<file path="src/rtl/uart_pkg.sv">
// Shared UART definitions for the TX and RX sides of the host link.
package uart_pkg;
  localparam int UART_DATA_BITS = 8;
  localparam int UART_STOP_BITS = 1;

  typedef enum logic [2:0] {
    IDLE,
    START,
    DATA,
    PARITY,
    STOP
  } tx_state_t;
endpackage

</file>
<file path="src/rtl/uart_baud_gen.sv">
// Bit-period tick generator; restart_in realigns the period to the current edge.
module uart_baud_gen #(
  parameter int BAUD_DIV = 25
) (
  input  logic clk_in,
  input  logic rst_in,
  input  logic restart_in,
  output logic tick_out
);
  localparam int CW = $clog2(BAUD_DIV);
  localparam logic [CW-1:0] LAST = CW'(BAUD_DIV - 1);

  logic [CW-1:0] cnt_q, cnt_d;

  always_comb begin
    cnt_d = (cnt_q == LAST) ? '0 : cnt_q + CW'(1);
  end

  always_ff @(posedge clk_in) begin
    if (rst_in || restart_in) cnt_q <= '0;
    else                      cnt_q <= cnt_d;
  end

  assign tick_out = (cnt_q == LAST);
endmodule

</file>
<file path="src/rtl/uart_word_tx.sv">
// Serializes one WORD_WIDTH word as back-to-back 8N1 frames, LSB byte first.
// Define UART_TX_PARITY_EN to insert an even-parity bit (8E1 frames).
module uart_word_tx
  import uart_pkg::*;
#(
  parameter int BAUD_DIV   = 25,
  parameter int WORD_WIDTH = 64
) (
  input  logic                  clk_in,
  input  logic                  rst_in,
  input  logic [WORD_WIDTH-1:0] word_in,
  input  logic                  word_valid_in,
  output logic                  word_ready_out,
  output logic                  tx_out,
  output logic                  busy_out,
  output logic                  done_out
);
  localparam int NBYTES = WORD_WIDTH / 8;
  localparam int BCW    = (NBYTES > 1) ? $clog2(NBYTES) : 1;
  localparam logic [BCW-1:0] LAST_BYTE = BCW'(NBYTES - 1);
  localparam logic [2:0]     LAST_BIT  = 3'(UART_DATA_BITS - 1);

  tx_state_t             state_q;
  logic [WORD_WIDTH-1:0] shift_q;
  logic [BCW-1:0]        byte_q;
  logic [2:0]            bit_q, bit_d;
  logic                  tx_q, ready_q, busy_q, done_q;
  logic                  tick, handshake;

  assign handshake = word_valid_in && ready_q && (state_q == IDLE);
  assign bit_d     = bit_q + 3'd1;

  uart_baud_gen #(.BAUD_DIV(BAUD_DIV)) u_baud (
    .clk_in    (clk_in),
    .rst_in    (rst_in),
    .restart_in(handshake),
    .tick_out  (tick)
  );

`ifdef UART_TX_PARITY_EN
  logic par_bit;
  assign par_bit = ^shift_q[7:0];
`endif

  always_ff @(posedge clk_in) begin
    if (rst_in) begin
      state_q <= IDLE;
      shift_q <= '0;
      byte_q  <= '0;
      bit_q   <= '0;
      tx_q    <= 1'b1;
      ready_q <= 1'b0;
      busy_q  <= 1'b0;
      done_q  <= 1'b0;
    end else begin
      done_q <= 1'b0;
      case (state_q)
        IDLE: begin
          ready_q <= 1'b1;
          busy_q  <= 1'b0;
          tx_q    <= 1'b1;
          if (handshake) begin
            shift_q <= word_in;
            byte_q  <= '0;
            state_q <= START;
            tx_q    <= 1'b0;
            busy_q  <= 1'b1;
            ready_q <= 1'b0;
          end
        end
        START: if (tick) begin
          state_q <= DATA;
          bit_q   <= '0;
          tx_q    <= shift_q[0];
        end
        DATA: if (tick) begin
          if (bit_q == LAST_BIT) begin
`ifdef UART_TX_PARITY_EN
            state_q <= PARITY;
            tx_q    <= par_bit;
`else
            state_q <= STOP;
            tx_q    <= 1'b1;
`endif
          end else begin
            bit_q <= bit_d;
            tx_q  <= shift_q[bit_d];
          end
        end
`ifdef UART_TX_PARITY_EN
        PARITY: if (tick) begin
          state_q <= STOP;
          tx_q    <= 1'b1;
        end
`endif
        STOP: if (tick) begin
          // Last byte returns to IDLE; otherwise the next start bit follows immediately.
          if (byte_q == LAST_BYTE) begin
            state_q <= IDLE;
            done_q  <= 1'b1;
            ready_q <= 1'b1;
            busy_q  <= 1'b0;
            tx_q    <= 1'b1;
          end else begin
            shift_q <= shift_q >> UART_DATA_BITS;
            byte_q  <= byte_q + BCW'(1);
            state_q <= START;
            tx_q    <= 1'b0;
          end
        end
        default: begin
          state_q <= IDLE;
          tx_q    <= 1'b1;
          busy_q  <= 1'b0;
          ready_q <= 1'b0;
        end
      endcase
    end
  end

  assign word_ready_out = ready_q;
  assign tx_out         = tx_q;
  assign busy_out       = busy_q;
  assign done_out       = done_q;
endmodule

</file>
<file path="config.mk">
export PLATFORM = ihp-sg13g2
export DESIGN_NAME = uart_word_tx
export DESIGN_NICKNAME = d
export VERILOG_FILES = /design/src/rtl/uart_pkg.sv /design/src/rtl/uart_baud_gen.sv /design/src/rtl/uart_word_tx.sv
export SDC_FILE = /design/constraint.sdc
export NUM_CORES = 1
export LEC_CHECK = 0
export BUFFER_PORTS_ARGS = -buffer_cell sg13g2_buf_2
export CAP_MARGIN = 20
export CELL_PAD_IN_SITES_DETAIL_PLACEMENT = 0
export CELL_PAD_IN_SITES_GLOBAL_PLACEMENT = 1
export CORE_MARGIN = 17
export CORE_UTILIZATION = 45
export CTS_CLUSTER_DIAMETER = 100
export CTS_CLUSTER_SIZE = 7
export DETAILED_ROUTE_END_ITERATION = 6
export PLACE_DENSITY_LB_ADDON = 0.25
export SYNTH_ARGS = -nofsm -noshare
export SYNTH_HDL_FRONTEND = slang
export SYNTH_SLANG_ARGS = --single-unit
</file>
<file path="constraint.sdc">
create_clock -name clk_in -period 1.6 [get_ports clk_in]
set_clock_uncertainty 0.05 [all_clocks]
set_input_delay 0.24 -clock clk_in [delete_from_list [all_inputs] [get_ports clk_in]]
set_output_delay 0.24 -clock clk_in [all_outputs]
set_load 0.1 [all_outputs]
</file>
<file path="ihp-sg13g2_excerpts/config.mk">
# Some lines of ihp-sg13g2/config.mk
# The design's config.mk overrides what is set with ?=.
export DONT_USE_CELLS += \
sg13g2_lgcp_1 \
sg13g2_sighold \
sg13g2_slgcp_1 \
sg13g2_dfrbp_2
export IO_PLACER_V ?= Metal2
export IO_PLACER_H ?= Metal3
export MIN_ROUTING_LAYER    ?= Metal2
export MAX_ROUTING_LAYER    ?= Metal5
</file>
<file path="ihp-sg13g2_excerpts/tech.lef">
# Some lines of ihp-sg13g2/lef/sg13g2_tech.lef
LAYER Metal2
  TYPE ROUTING ;
  DIRECTION VERTICAL ;
  PITCH 0.48 ;
  WIDTH 0.20 ;
END Metal2
LAYER Metal3
  TYPE ROUTING ;
  DIRECTION HORIZONTAL ;
  PITCH 0.42 ;
  WIDTH 0.20 ;
END Metal3
LAYER Metal4
  TYPE ROUTING ;
  DIRECTION VERTICAL ;
  PITCH 0.48 ;
  WIDTH 0.20 ;
END Metal4
LAYER Metal5
  TYPE ROUTING ;
  DIRECTION HORIZONTAL ;
  PITCH 0.42 ;
  WIDTH 0.20 ;
END Metal5
# Some lines of ihp-sg13g2/lef/sg13g2_stdcell.lef
SITE CoreSite
  CLASS CORE ;
  SIZE 0.48 BY 3.78 ;
END CoreSite
</file>
<file path="ihp-sg13g2_excerpts/setRC.tcl">
# Some lines of ihp-sg13g2/setRC.tcl
# Resistance in kohm and capacitance in pF, per um of wire. Final timing uses extracted values instead.
set_layer_rc -layer Metal2 -resistance 2.53519E-03 -capacitance 1.69121E-04
set_layer_rc -layer Metal3 -resistance 1.54329E-03 -capacitance 1.82832E-04
set_layer_rc -layer Metal4 -resistance 6.31424E-04 -capacitance 1.66454E-04
set_layer_rc -layer Metal5 -resistance 6.84051E-04 -capacitance 8.57431E-05
set_wire_rc -signal -resistance 2.07259E-03 -capacitance 1.73072E-04
set_wire_rc -clock -resistance 2.48603E-03 -capacitance 1.44812E-04
</file>
<file path="ihp-sg13g2_excerpts/cells.lib">
/* Parts of the Liberty data used for synthesis and timing (excerpt, values as in the source). It
   holds, for a selection of cell families, the type with the most total area after synthesis of run
   1. It also covers part of the worst setup path after layout of run 1. Some of that path's arcs
   have their delay table, with only the index points near the path's slews and loads. Of an arc's
   conditions, only those that set its delay on the path are kept. Further tables are examples, with
   their first few index points only. Other cells, attributes and tables are omitted. */
/* ihp-sg13g2/lib/sg13g2_stdcell_typ_1p20V_25C.lib */
library (sg13g2_stdcell_typ_1p20V_25C) {
  delay_model : table_lookup;
  capacitive_load_unit (1,pf);
  leakage_power_unit : "1pW";
  time_unit : "1ns";
  voltage_unit : "1V";
  input_threshold_pct_fall : 50;
  input_threshold_pct_rise : 50;
  nom_temperature : 25;
  nom_voltage : 1.2;
  output_threshold_pct_fall : 50;
  output_threshold_pct_rise : 50;
  slew_lower_threshold_pct_fall : 20;
  slew_lower_threshold_pct_rise : 20;
  slew_upper_threshold_pct_fall : 80;
  slew_upper_threshold_pct_rise : 80;
  operating_conditions (sg13g2_stdcell_typ_1p20V_25C) {
    process : 1;
    temperature : 25;
    voltage : 1.2;
  }
  lu_table_template (TIMING_DELAY_7x7ds1) {
    variable_1 : input_net_transition;
    variable_2 : total_output_net_capacitance;
  }
  power_lut_template (passive_POWER_7x1ds1) {
    variable_1 : input_transition_time;
  }
  cell (sg13g2_a221oi_1) {
    area : 14.5152;
    cell_leakage_power : 157.856;
    pin (Y) {
      direction : "output";
      function : "!((A1*A2)+(B1*B2)+C1)";
      timing () {
        related_pin : "B2";
        timing_sense : negative_unate;
        timing_type : combinational;
        when : "(A1 * !A2 * B1 * !C1)";
        cell_rise (TIMING_DELAY_7x7ds1) {
          index_1 ("0.0966, 0.174");
          index_2 ("0.001, 0.0234, 0.039");
          values ( \
            "0.136267, 0.33759, 0.475176", \
            "0.157489, 0.364341, 0.502094" \
          );
        }
      }
    }
    pin (A1) {
      direction : "input";
      capacitance : 0.00296655;
    }
    pin (A2) {
      direction : "input";
      capacitance : 0.00300247;
    }
    pin (B1) {
      direction : "input";
      capacitance : 0.00292453;
    }
    pin (B2) {
      direction : "input";
      capacitance : 0.00302059;
    }
    pin (C1) {
      direction : "input";
      capacitance : 0.0028559;
    }
  }
  cell (sg13g2_and2_1) {
    area : 9.072;
    pin (X) {
      direction : "output";
      function : "(A*B)";
      timing () {
        related_pin : "B";
        timing_sense : positive_unate;
        timing_type : combinational;
        cell_fall (TIMING_DELAY_7x7ds1) {
          index_1 ("0.0186, 0.0966, 0.174, 0.3294");
          index_2 ("0.001, 0.0234");
          values ( \
            "0.0614448, 0.117965", \
            "0.0973659, 0.155017", \
            "0.120862, 0.179861", \
            "0.154212, 0.216689" \
          );
        }
      }
    }
    pin (A) {
      direction : "input";
      capacitance : 0.00254256;
    }
    pin (B) {
      direction : "input";
      capacitance : 0.00253612;
    }
  }
  cell (sg13g2_buf_1) {
    area : 7.2576;
    cell_leakage_power : 110.317;
    pin (X) {
      direction : "output";
      function : "A";
      timing () {
        related_pin : "A";
        timing_sense : positive_unate;
        timing_type : combinational;
        cell_fall (TIMING_DELAY_7x7ds1) {
          index_1 ("0.0186, 0.0966, 0.174");
          index_2 ("0.001, 0.0234, 0.039, 0.0648");
          values ( \
            "0.0526983, 0.107891, 0.142774, 0.200168", \
            "0.0854813, 0.142136, 0.177085, 0.234525", \
            "0.105421, 0.163464, 0.198522, 0.256115" \
          );
        }
      }
    }
    pin (A) {
      direction : "input";
      capacitance : 0.00226339;
    }
  }
  cell (sg13g2_dfrbpq_1) {
    area : 48.9888;
    cell_leakage_power : 510.516;
    pin (Q) {
      direction : "output";
      function : "IQ";
      timing () {
        related_pin : "CLK";
        timing_sense : non_unate;
        timing_type : rising_edge;
        cell_rise (TIMING_DELAY_7x7ds1) {
          index_1 ("0.0186, 0.0966, 0.174");
          index_2 ("0.0234, 0.039");
          values ( \
            "0.221556, 0.264872", \
            "0.259702, 0.303134", \
            "0.28525, 0.328671" \
          );
        }
      }
    }
    pin (CLK) {
      direction : "input";
      capacitance : 0.00276968;
      internal_power () {
        rise_power (passive_POWER_7x1ds1) {
          index_1 ("0.0186, 0.0966, 0.174");
          values ( \
            "0.0110468, 0.0106605, 0.0106869" \
          );
        }
      }
    }
    pin (D) {
      direction : "input";
      capacitance : 0.00141962;
    }
    pin (RESET_B) {
      direction : "input";
      capacitance : 0.00508666;
    }
    ff (IQ,IQN) {
      clear : "RESET_B'";
      clocked_on : "CLK";
      next_state : "D";
    }
  }
  cell (sg13g2_inv_1) {
    area : 5.4432;
    cell_leakage_power : 63.0032;
    pin (Y) {
      direction : "output";
      function : "!(A)";
    }
    pin (A) {
      direction : "input";
      capacitance : 0.00286745;
    }
  }
  cell (sg13g2_nor2_1) {
    area : 7.2576;
    cell_leakage_power : 82.9235;
    pin (Y) {
      direction : "output";
      function : "!(A+B)";
    }
    pin (A) {
      direction : "input";
      capacitance : 0.00304068;
    }
    pin (B) {
      direction : "input";
      capacitance : 0.00291906;
    }
  }
}
</file>
======== Cells and area after synthesis of run 1, for the excerpt's cell types ========
cells by type
  cell                           number  area (um2)
  dfrbpq_1                       82      4,017.1
  nor2_1                         125     907.2
  a221oi_1                       56      812.9
  inv_1                          71      386.5
  buf_1                          37      268.5
  and2_1                         3       27.2
  types not in the excerpt (24)  175     1,741.6
  all cells                      549     8,160.9

======== Cell delays on the worst setup path of the routed design of run 1 ========
Extracted parasitics: loads include the wires, and delays are computed at the effective capacitance, not at the whole load.
launch
  kind .................................... register to register
  clock arrival at the launching flip-flop .. 0.3327 ns
arc by arc
  cell      arc       edges         input wire delay (ns)  input slew (ns)  fanout  output load (pF)  arc delay (ns)  arrival at the output (ns)
  dfrbpq_1  CLK to Q  rise to rise  0.0000                 0.0350           7       0.0273            0.2402          0.5729
  nand3_1   B to Y    rise to fall  0.0005                 0.1167           3       0.0103            0.1449          0.7183
  and2_1    B to X    fall to fall  0.0001                 0.1125           4       0.0159            0.1407          0.8590
  a21o_1    A2 to X   fall to fall  0.0001                 0.0597           5       0.0224            0.1788          1.0380
  buf_1     A to X    fall to fall  0.0003                 0.0858           7       0.0320            0.1563          1.1946
  buf_1     A to X    fall to fall  0.0008                 0.1051           8       0.0362            0.1731          1.3685
  a221oi_1  B2 to Y   fall to rise  0.0001                 0.1177           1       0.0054            0.1820          1.5506
at the end point
  arrival ................................. 1.5507 ns
  required time ........................... 1.7316 ns
  slack ................................... 0.1810 ns

==> metrics.cfg, run 1 <==
[sta]
fmax_mhz=704.7
worst_slack_ns=0.1809
final-max-slew-violation-count=0
worst_slew_pin_slew_ns=0.2578
rsz0062_at_grt=false
timing.setup.tns_ns=0
setup_viol=0
fin_crit_ns=1.419
drv_fanout=1
fin_crit_sh_pct=88.69
hold_viol_final=0
slew_headroom_pct=89.72
worst_hold_slack_ns=0.02087

[min_path]
min_path_cells=3
hold_path_class=input port to register

[critical_path]
crit_type=register to register
cp-startpoint=byte_q[0]
reg2reg_depth=6
path_max_fanout=8
r2r-end=shift_q[17]
r2r-start=byte_q[0]
cp.required_ns=1.73
startpoint_type=register
rrSetupSlack_ns=0.18
endpoint=shift_q[17]
cp_data_arrival_time_ns=1.55
cp-end-kind=register

[cts]
clk_pin_slew_ns=0.04
cts_buffer_depth=2
postCtsSetupRepairBufs=0
numCtsBuffers=17
h-tree-depth=4
cts_tree=done
clock_latency_ns=0.33
hold_buffers=0
clkSinkCount=82
cts_root_buf=buf_4
cts_resized=0

[grt]
grt_max_degree=17
grt-ovfl-total=0
grt_pass1_vias=4242
grt.total_usage_pct=7.638
grt_pass1_wl_um=25370
antenna_found_initial=0

[cells_and_area]
syn_to_final_growth_pct=22.41
seq_area_um2=4017
layout_common_cells=nor2_1 (125), inv_1 (85), dfrbpq_1 (82), tiehi (82), buf_2 (74)
multi_input_area_um2=3282
mostFrequentLayoutCell=nor2_1
design_area_um2=9990
layout-drive-gt1-share_pct=12.62
diodes=0
fillCellCount=1022
layout.nets=808

[run_status]
outcome=finished with violations
failed_checks=fanout limit

[floorplan]
dieWidth_um=168.7
initial_utilization_pct=46.06
taps=0
rows=35
die-height_um=168.7
dieArea_um2=28450
core_um2=17720
num_io_pins=71

[place]
dpl_worst_slack_ns=0.1699
placed_cell_area_um2=9424
dp.final_hpwl_um=12160
gp_congestion=0.4897
port_buffers=70

[yosys]
postSynthAreaPerCell_um2=14.87
yosysTopAreaCell=dfrbpq_1
synth_area_leaders=dfrbpq_1 (49%), nor2_1 (11%), a221oi_1 (10%), a21oi_1 (7.4%), inv_1 (4.7%)
syn_inst=549
synth_cell_type_count=30
ys_ff_latch=82
syn_area_um2=8161
yosys_warnings=1
synth_top_area_share_pct=49.22
ys_seq_area_share_pct=49.22

[routing]
vias_per_cell=5.368
ant_nets=0
wirelength_um=15360
drt_iter0_markers=204
drt-wirelength-per-cell_um=20.40
num_vias=4042
dr.pass1.iters=4
drc=0

[job]
maxCapViolCount=0

[power]
leakage_uw=0.5185
powerDensity_nw_per_um2=469.6
peakVddDrop_mv=10.16
p_total_uw=4692

-- worst min-delay path by stage --
| stage | from | end | slack, ns |
|---|---|---|---|
| 2_1_floorplan | byte_q[2] | byte_q[2] | 0.22 |
| 3_3_place_gp | byte_q[2] | byte_q[2] | 0.24 |
| 3_5_place_dp | shift_q[62] | shift_q[62] | 0.24 |
| 4_1_cts | word_in[60] | shift_q[60] | 0.002 |
| 5_1_grt | word_in[63] | shift_q[63] | 0.002 |
| 6_report | word_in[57] | shift_q[57] | 0.02 |
-- kinds of logic (layout without fill, tap and decap cells) --
logic type	Yosys count	after routing	share of synthesized area [%]
and+or+nand+nor	184	184	17.79
DFF	82	82	49.22
muxes	4	4	0.8893
xor gates and xnor gates	4	4	0.7114
other	1	82	0.08893
AOI/OAI and AO/OA	151	151	20.83
buffers and inverters	123	246	10.47
-- flip-flops by register name, summed over array words and instances, names as in the netlist --
name and cells:
byte_q 3, word_ready_out 1, bit_q 3, done_out 1
tx_out 1, u_baud.cnt_q 5, state_q 3, busy_out 1
shift_q 64
-- critical path: stages (launching register included) --
cell      delay (ns)
dfrbpq_1        0.24
nand3_1         0.14
and2_1          0.14
a21o_1          0.18
buf_1           0.16
buf_1           0.17
a221oi_1        0.18
-- metal layers --
layer   GRT usage (%)  routed length, µm
Metal2          19.72               8509
Metal3          11.76               6673
Metal4              0                175
Metal5              0                  0
-- per-stage QoR --
step	std cells	utilization, %
5_1_grt	753	56.39
3_3_place_gp	716	53.19
4_1_cts	747	55.83
6_report	753	56.39
3_5_place_dp	716	53.19
2_1_floorplan	630	-
-- synthesized netlist by cell type --
cell and instances:
tiehi 1, a21o_1 4, buf_2 10, xor2_1 3
and4_1 1, nor3_2 1, nand4_1 3, a221oi_1 56
nand2b_2 1, a21oi_1 67, or2_1 5, nand2_1 16
xnor2_1 1, nor3_1 8, nand2b_1 3, o21ai_1 18
mux2_1 4, and2_1 3, buf_1 37, nor2b_1 4
nand3_1 7, dfrbpq_1 82, or3_1 1, nor4_1 5
nand2_2 1, inv_1 71, a22oi_1 6, buf_8 4
nor2_1 125, buf_4 1
-- cell type report --
class / instances / share of cell area [%]
Clock inverter: 14 / 0.7628
Clock buffer: 17 / 3.923
Timing Repair Buffer: 144 / 12.42
Tie cell: 82 / 5.957
Sequential cell: 82 / 40.21
Multi-Input combinational cell: 343 / 32.86
Inverter: 71 / 3.869
-- power by group --
group	internal, µW	switching (µW)	total, µW
sequential	2930	28.6	2960
clock	780	557	1340
combinational	158	238	396
Note: power is estimated with default switching activity, not from simulation.
==> inputs of run 2 (changes only) <==
--- a/config.mk
+++ b/config.mk
@@ -10,10 +10,12 @@
 export CELL_PAD_IN_SITES_DETAIL_PLACEMENT = 0
 export CELL_PAD_IN_SITES_GLOBAL_PLACEMENT = 1
 export CORE_MARGIN = 17
-export CORE_UTILIZATION = 45
+export CORE_UTILIZATION = 42
 export CTS_CLUSTER_DIAMETER = 100
 export CTS_CLUSTER_SIZE = 7
 export DETAILED_ROUTE_END_ITERATION = 6
+export GPL_TIMING_DRIVEN = 0
+export MAX_ROUTING_LAYER = Metal4
 export PLACE_DENSITY_LB_ADDON = 0.25
 export SYNTH_ARGS = -nofsm -noshare
 export SYNTH_HDL_FRONTEND = slang
==> metrics.cfg, run 2 (same netlist as run 1, synthesis figures left out) <==
[grt]
grt-ovfl-total=0
grt_pass1_wl_um=28200
metal2_usage_pct=20.52
antenna_found_initial=0
grt_pass1_vias=4546
grtUsagemetal3_pct=12.73
metal4_usage_pct=0
busiest_layer=Metal2
grt.total_usage_pct=11.24
grt_max_degree=17

[sta]
setup_viol=0
worst_slew_pin_slew_ns=0.4748
slew_headroom_pct=81.06
fmax_mhz=664.9
fin_crit_sh_pct=94.00
worst_hold_slack_ns=0.05563
final-max-slew-violation-count=0
fin_crit_ns=1.504
drv_fanout=1
hold_viol_final=0
rsz0062_at_grt=false

[cells_and_area]
design_area_um2=10570
layout-drive-gt1-share_pct=14.86
diodes=0
layout_common_cells=nor2_1 (125), inv_1 (85), buf_2 (83)
largestRegisters=shift_q x64, u_baud.cnt_q x5
mostFrequentLayoutCell=nor2_1
instances_no_fill=774
largest_register_ffs=64
fillCellCount=1083
max_flop_register=shift_q
syn_to_final_growth_pct=29.46
layout.nets=829

[floorplan]
core_um2=18880
rows=36
taps=0
die-height_um=173.4
initial_utilization_pct=43.23
num_io_pins=71
dieWidth_um=173.4
dieArea_um2=30070

[power]
powerDensity_nw_per_um2=529.4
p_total_uw=5594
peakVddDrop_mv=5.561
leakage_uw=0.5681

[place]
gp_congestion=0.6233
placed_cells=739
port_buffers=69
placed_cell_area_um2=9665
dp.final_hpwl_um=13800

[cts]
cts_buffer_depth=2
clk_pin_slew_ns=0.03
h-tree-depth=4
clkSinkCount=82
cts_tree=done
cts_root_buf=buf_8
hold_buffers=0
clock_latency_ns=0.29
numCtsBuffers=17

[critical_path]
path_max_fanout=8
reg2reg_depth=10
slowest_delay_ns=0.17
cp_data_arrival_time_ns=1.59
path_cells=buf_4 -> nand2b_2 -> nor3_2 -> a21o_2 -> nand2_2 -> buf_8 -> buf_4 -> buf_8 -> buf_2 -> a221oi_1
startpoint_type=register
cp.required_ns=1.69
crit_type=register to register
cpMaxStageDelayCell=dfrbpq_1
r2r-end=shift_q[29]
rrSetupSlack_ns=0.1
r2r-start=u_baud.cnt_q[0]
cp-end-kind=register

[routing]
dr.pass1.iters=5
drt-wirelength-per-cell_um=22.72
drc=0
vias_per_cell=5.488
num_vias=4248
ant_nets=0
wirelength_um=17590
drt_iter0_markers=258

[job]
maxCapViolCount=0

[run_status]
failed_checks=fanout limit
outcome=finished with violations

[min_path]
worstHoldEndpoint=shift_q[58]
hold_path_class=input port to register
hold_start=word_in[58]
min_path_cells=3

## run 2: cell count changes in the layout (fill, tap and decap cells not counted), sizes merged
cell         change
dlygate4sd3      -6
buf             +27
## run 2: worst max-delay path, delay by kind of cell (launching register included)
family | cells | cell delay [ns]
simple gates | 3 | 0.31
flops | 1 | 0.17
compound gates | 2 | 0.34
buf+inv | 5 | 0.48
## run 2: how the worst max path moves through the flow
stage / start / endpoint / cells after the start
after floorplan: word_ready_out / shift_q[11] / 8
after global placement: u_baud.cnt_q[2] / shift_q[20] / 8
after detailed placement: u_baud.cnt_q[2] / shift_q[37] / 10
after CTS: u_baud.cnt_q[0] / shift_q[37] / 11
after global routing: state_q[0] / byte_q[1] / 9
final: u_baud.cnt_q[0] / shift_q[29] / 10
## run 2: per-layer routing
layer | up-vias | routed length [µm]
Metal1 | 2285 | -
Metal4 | 0 | 324
Metal5 | - | 0
Metal3 | 71 | 7746
Metal2 | 1892 | 9519
## run 2: area by class of cell
cell class / count / area, µm² / area share, %
Clock inverter: 14 / 76.20 / 0.7213
Buffer: 50 / 451.8 / 4.276
Timing Repair Buffer: 115 / 990.7 / 9.377
Tie cell: 82 / 595.1 / 5.633
Multi-Input combinational cell: 343 / 3299 / 31.22
Sequential cell: 82 / 4017 / 38.02
Clock buffer: 17 / 749.3 / 7.093
Inverter: 71 / 386.5 / 3.658
## run 2: power by group
| part | total [µW] | internal (µW) | switching, µW |
|---|---|---|---|
| Sequential | 2960 | 2930 | 22.1 |
| Combinational | 433 | 175 | 258 |
| Clock | 2200 | 1520 | 683 |
## run 2: stage by stage
stage	utilization, %	worst slack (ns)	TNS, ns
floorplan	-	0.1414	0
global placement	49.66	0.05894	0
detailed placement	51.20	-0.3575	-9.448
CTS	55.69	0.004301	0
global route	55.97	0.007642	0
finish	55.97	0.09598	0
## run 2: repair_timing
item	4_1_cts	5_1_grt
resized for setup	7	8
pin swaps	1	3
endpoints found under the setup margin	60	33
setup buffers	1	3
endpoints found under the hold margin	0	0
==> inputs of run 3 (changes only) <==
--- a/config.mk
+++ b/config.mk
@@ -9,12 +9,13 @@
 export CAP_MARGIN = 20
 export CELL_PAD_IN_SITES_DETAIL_PLACEMENT = 0
 export CELL_PAD_IN_SITES_GLOBAL_PLACEMENT = 1
-export CORE_MARGIN = 17
+export CORE_MARGIN = 24
 export CORE_UTILIZATION = 42
 export CTS_CLUSTER_DIAMETER = 100
 export CTS_CLUSTER_SIZE = 7
 export DETAILED_ROUTE_END_ITERATION = 6
 export GPL_TIMING_DRIVEN = 0
+export HOLD_SLACK_MARGIN = 0.1
 export MAX_ROUTING_LAYER = Metal4
 export PLACE_DENSITY_LB_ADDON = 0.25
 export SYNTH_ARGS = -nofsm -noshare
==> metrics.cfg, run 3 (same netlist as run 1, synthesis figures left out) <==
[place]
port_buffers=69
dpl_worst_slack_ns=-0.3818
gp_congestion=0.6410
dp.final_hpwl_um=14180

[run_status]
outcome=finished with violations
failed_checks=fanout limit

[critical_path]
cp-end-kind=register
startpoint_type=register
cp.required_ns=1.70
path_cells=nand3_1 -> and2_2 -> a21o_1 -> buf_4 -> buf_2 -> buf_4 -> buf_2 -> buf_2 -> a221oi_1
cpMaxStageDelayCell=dfrbpq_1
slowest_delay_ns=0.25
cp_data_arrival_time_ns=1.61
path_max_fanout=8
crit_type=register to register
critPathMostFrequentCell=buf_2

[floorplan]
initial_utilization_pct=43.08
core_um2=18940
dieArea_um2=35120
rows=36
num_io_pins=71
dieWidth_um=187.4
die-height_um=187.4
taps=0

[cells_and_area]
syn_to_final_growth_pct=31.64
layout-drive-gt1-share_pct=15.07
layout.nets=838
mostFrequentLayoutCell=nor2_1
largest_register_ffs=64
diodes=0
largestRegisters=shift_q x64, u_baud.cnt_q x5
layout_common_cells=nor2_1 (125), inv_1 (85), buf_2 (84)
max_flop_register=shift_q

[routing]
drt_iter0_markers=210
num_vias=4305
ant_nets=0
wl_metal3_um=8046
dr.pass1.iters=4
routedLengthmetal2_um=9629
wl_metal4_um=380
drt-wirelength-per-cell_um=23.06
vias_per_cell=5.498
wirelength_um=18060
drc=0

[cts]
clk_pin_slew_ns=0.03
numCtsBuffers=17
cts_root_buf=buf_8
h-tree-depth=4
cts_buffer_depth=2
cts_tree=done
clkSinkCount=82
clock_latency_ns=0.30

[grt]
antenna_found_initial=0
grt-ovfl-total=0
grt_max_degree=17
grt_pass1_wl_um=28760
grt.total_usage_pct=9.752
grt_pass1_vias=4536

[sta]
hold_viol_final=0
setup_viol=0
fmax_mhz=663.4
slew_headroom_pct=81.04
final-max-slew-violation-count=0
fin_crit_sh_pct=94.21
worst_slew_pin_slew_ns=0.4754
fin_crit_ns=1.507
drv_fanout=1
worst_slack_ns=0.09257
timing.setup.tns_ns=0

[min_path]
hold_path_class=input port to register

[power]
clockPowerShare_pct=39.4
p_total_uw=5629
powerDensity_nw_per_um2=523.9
comb_power_share_pct=8.0
leakage_uw=0.5616
p_sw_uw=980.6
internal-power_uw=4647
peakVddDrop_mv=10.90
swShare_pct=17.42
p_seq_share_pct=52.5

[job]
maxCapViolCount=0

run 3: changes by cell type in the layout (fill, tap and decap cells not counted), sizes merged:
cell         delta
dlygate4sd3     +8
buf             +1
run 3: final cells by class:
class	count	area [µm²]
Fill cell	1095	8199
Sequential cell	82	4017
Multi-Input combinational cell	343	3297
Timing Repair Buffer	125	1172
Clock buffer	17	749.3
Tie cell	82	595.1
Buffer	49	450.0
Inverter	71	386.5
Clock inverter	14	76.20
run 3: through the flow:
stage	util, %	std cells	instance area (µm²)	hold slack [ns]
floorplan	-	630	8749	0.2191
global placement	49.49	699	9375	0.2356
detailed placement	51.10	741	9680	0.2386
CTS	56.30	781	10670	0.1415
global route	56.71	783	10740	0.1585
finish	56.71	783	10740	0.1415
run 3: critical path: cells and delay by family (launching register included):
kind / cells / cell delay [ns]
AO/OA/AOI/OAI: 2 / 0.26
buffers and inverters: 5 / 0.50
flip-flops: 1 / 0.25
AND/OR/NAND/NOR: 2 / 0.31
run 3: path summary, 6_finish.rpt:
path / startpoint / end / slack (ns) / depth (start not counted)
max reg2reg: byte_q[0] / shift_q[46] / 0.09 / 9
min reg2reg: byte_q[2] / byte_q[2] / 0.24 / 2
max: byte_q[0] / shift_q[46] / 0.09 / 9
min: rst_in / bit_q[1] / 0.14 / 4
run 3: what timing repair did:
action / 4_1_cts / 5_1_grt
hold buffers: 8 / 0
resized for setup: 7 / 13
hold endpoints to repair: 8 / 0
setup endpoints to repair: 59 / 50
pin swaps: 3 / 7
setup buffers: 2 / 4
run 3: routing by layer:
layer | GRT usage, % | part of all wire [%] | vias up
Metal1 | - | - | 2306
Metal2 | 17.64 | 53 | 1928
Metal3 | 11.09 | 45 | 71
Metal4 | 0.1491 | 2.1 | 0
Metal5 | - | 0 | -
run 3: power by group through the flow:
| stage | Combinational, µW | Sequential, µW | Clock (µW) |
|---|---|---|---|
| after floorplan | 254 | 2990 | 0 |
| after global placement | 396 | 2980 | 0 |
| after detailed placement | 422 | 2980 | 0 |
| after CTS | 441 | 2960 | 2250 |
| after global routing | 506 | 2960 | 2340 |
| final | 452 | 2960 | 2220 |
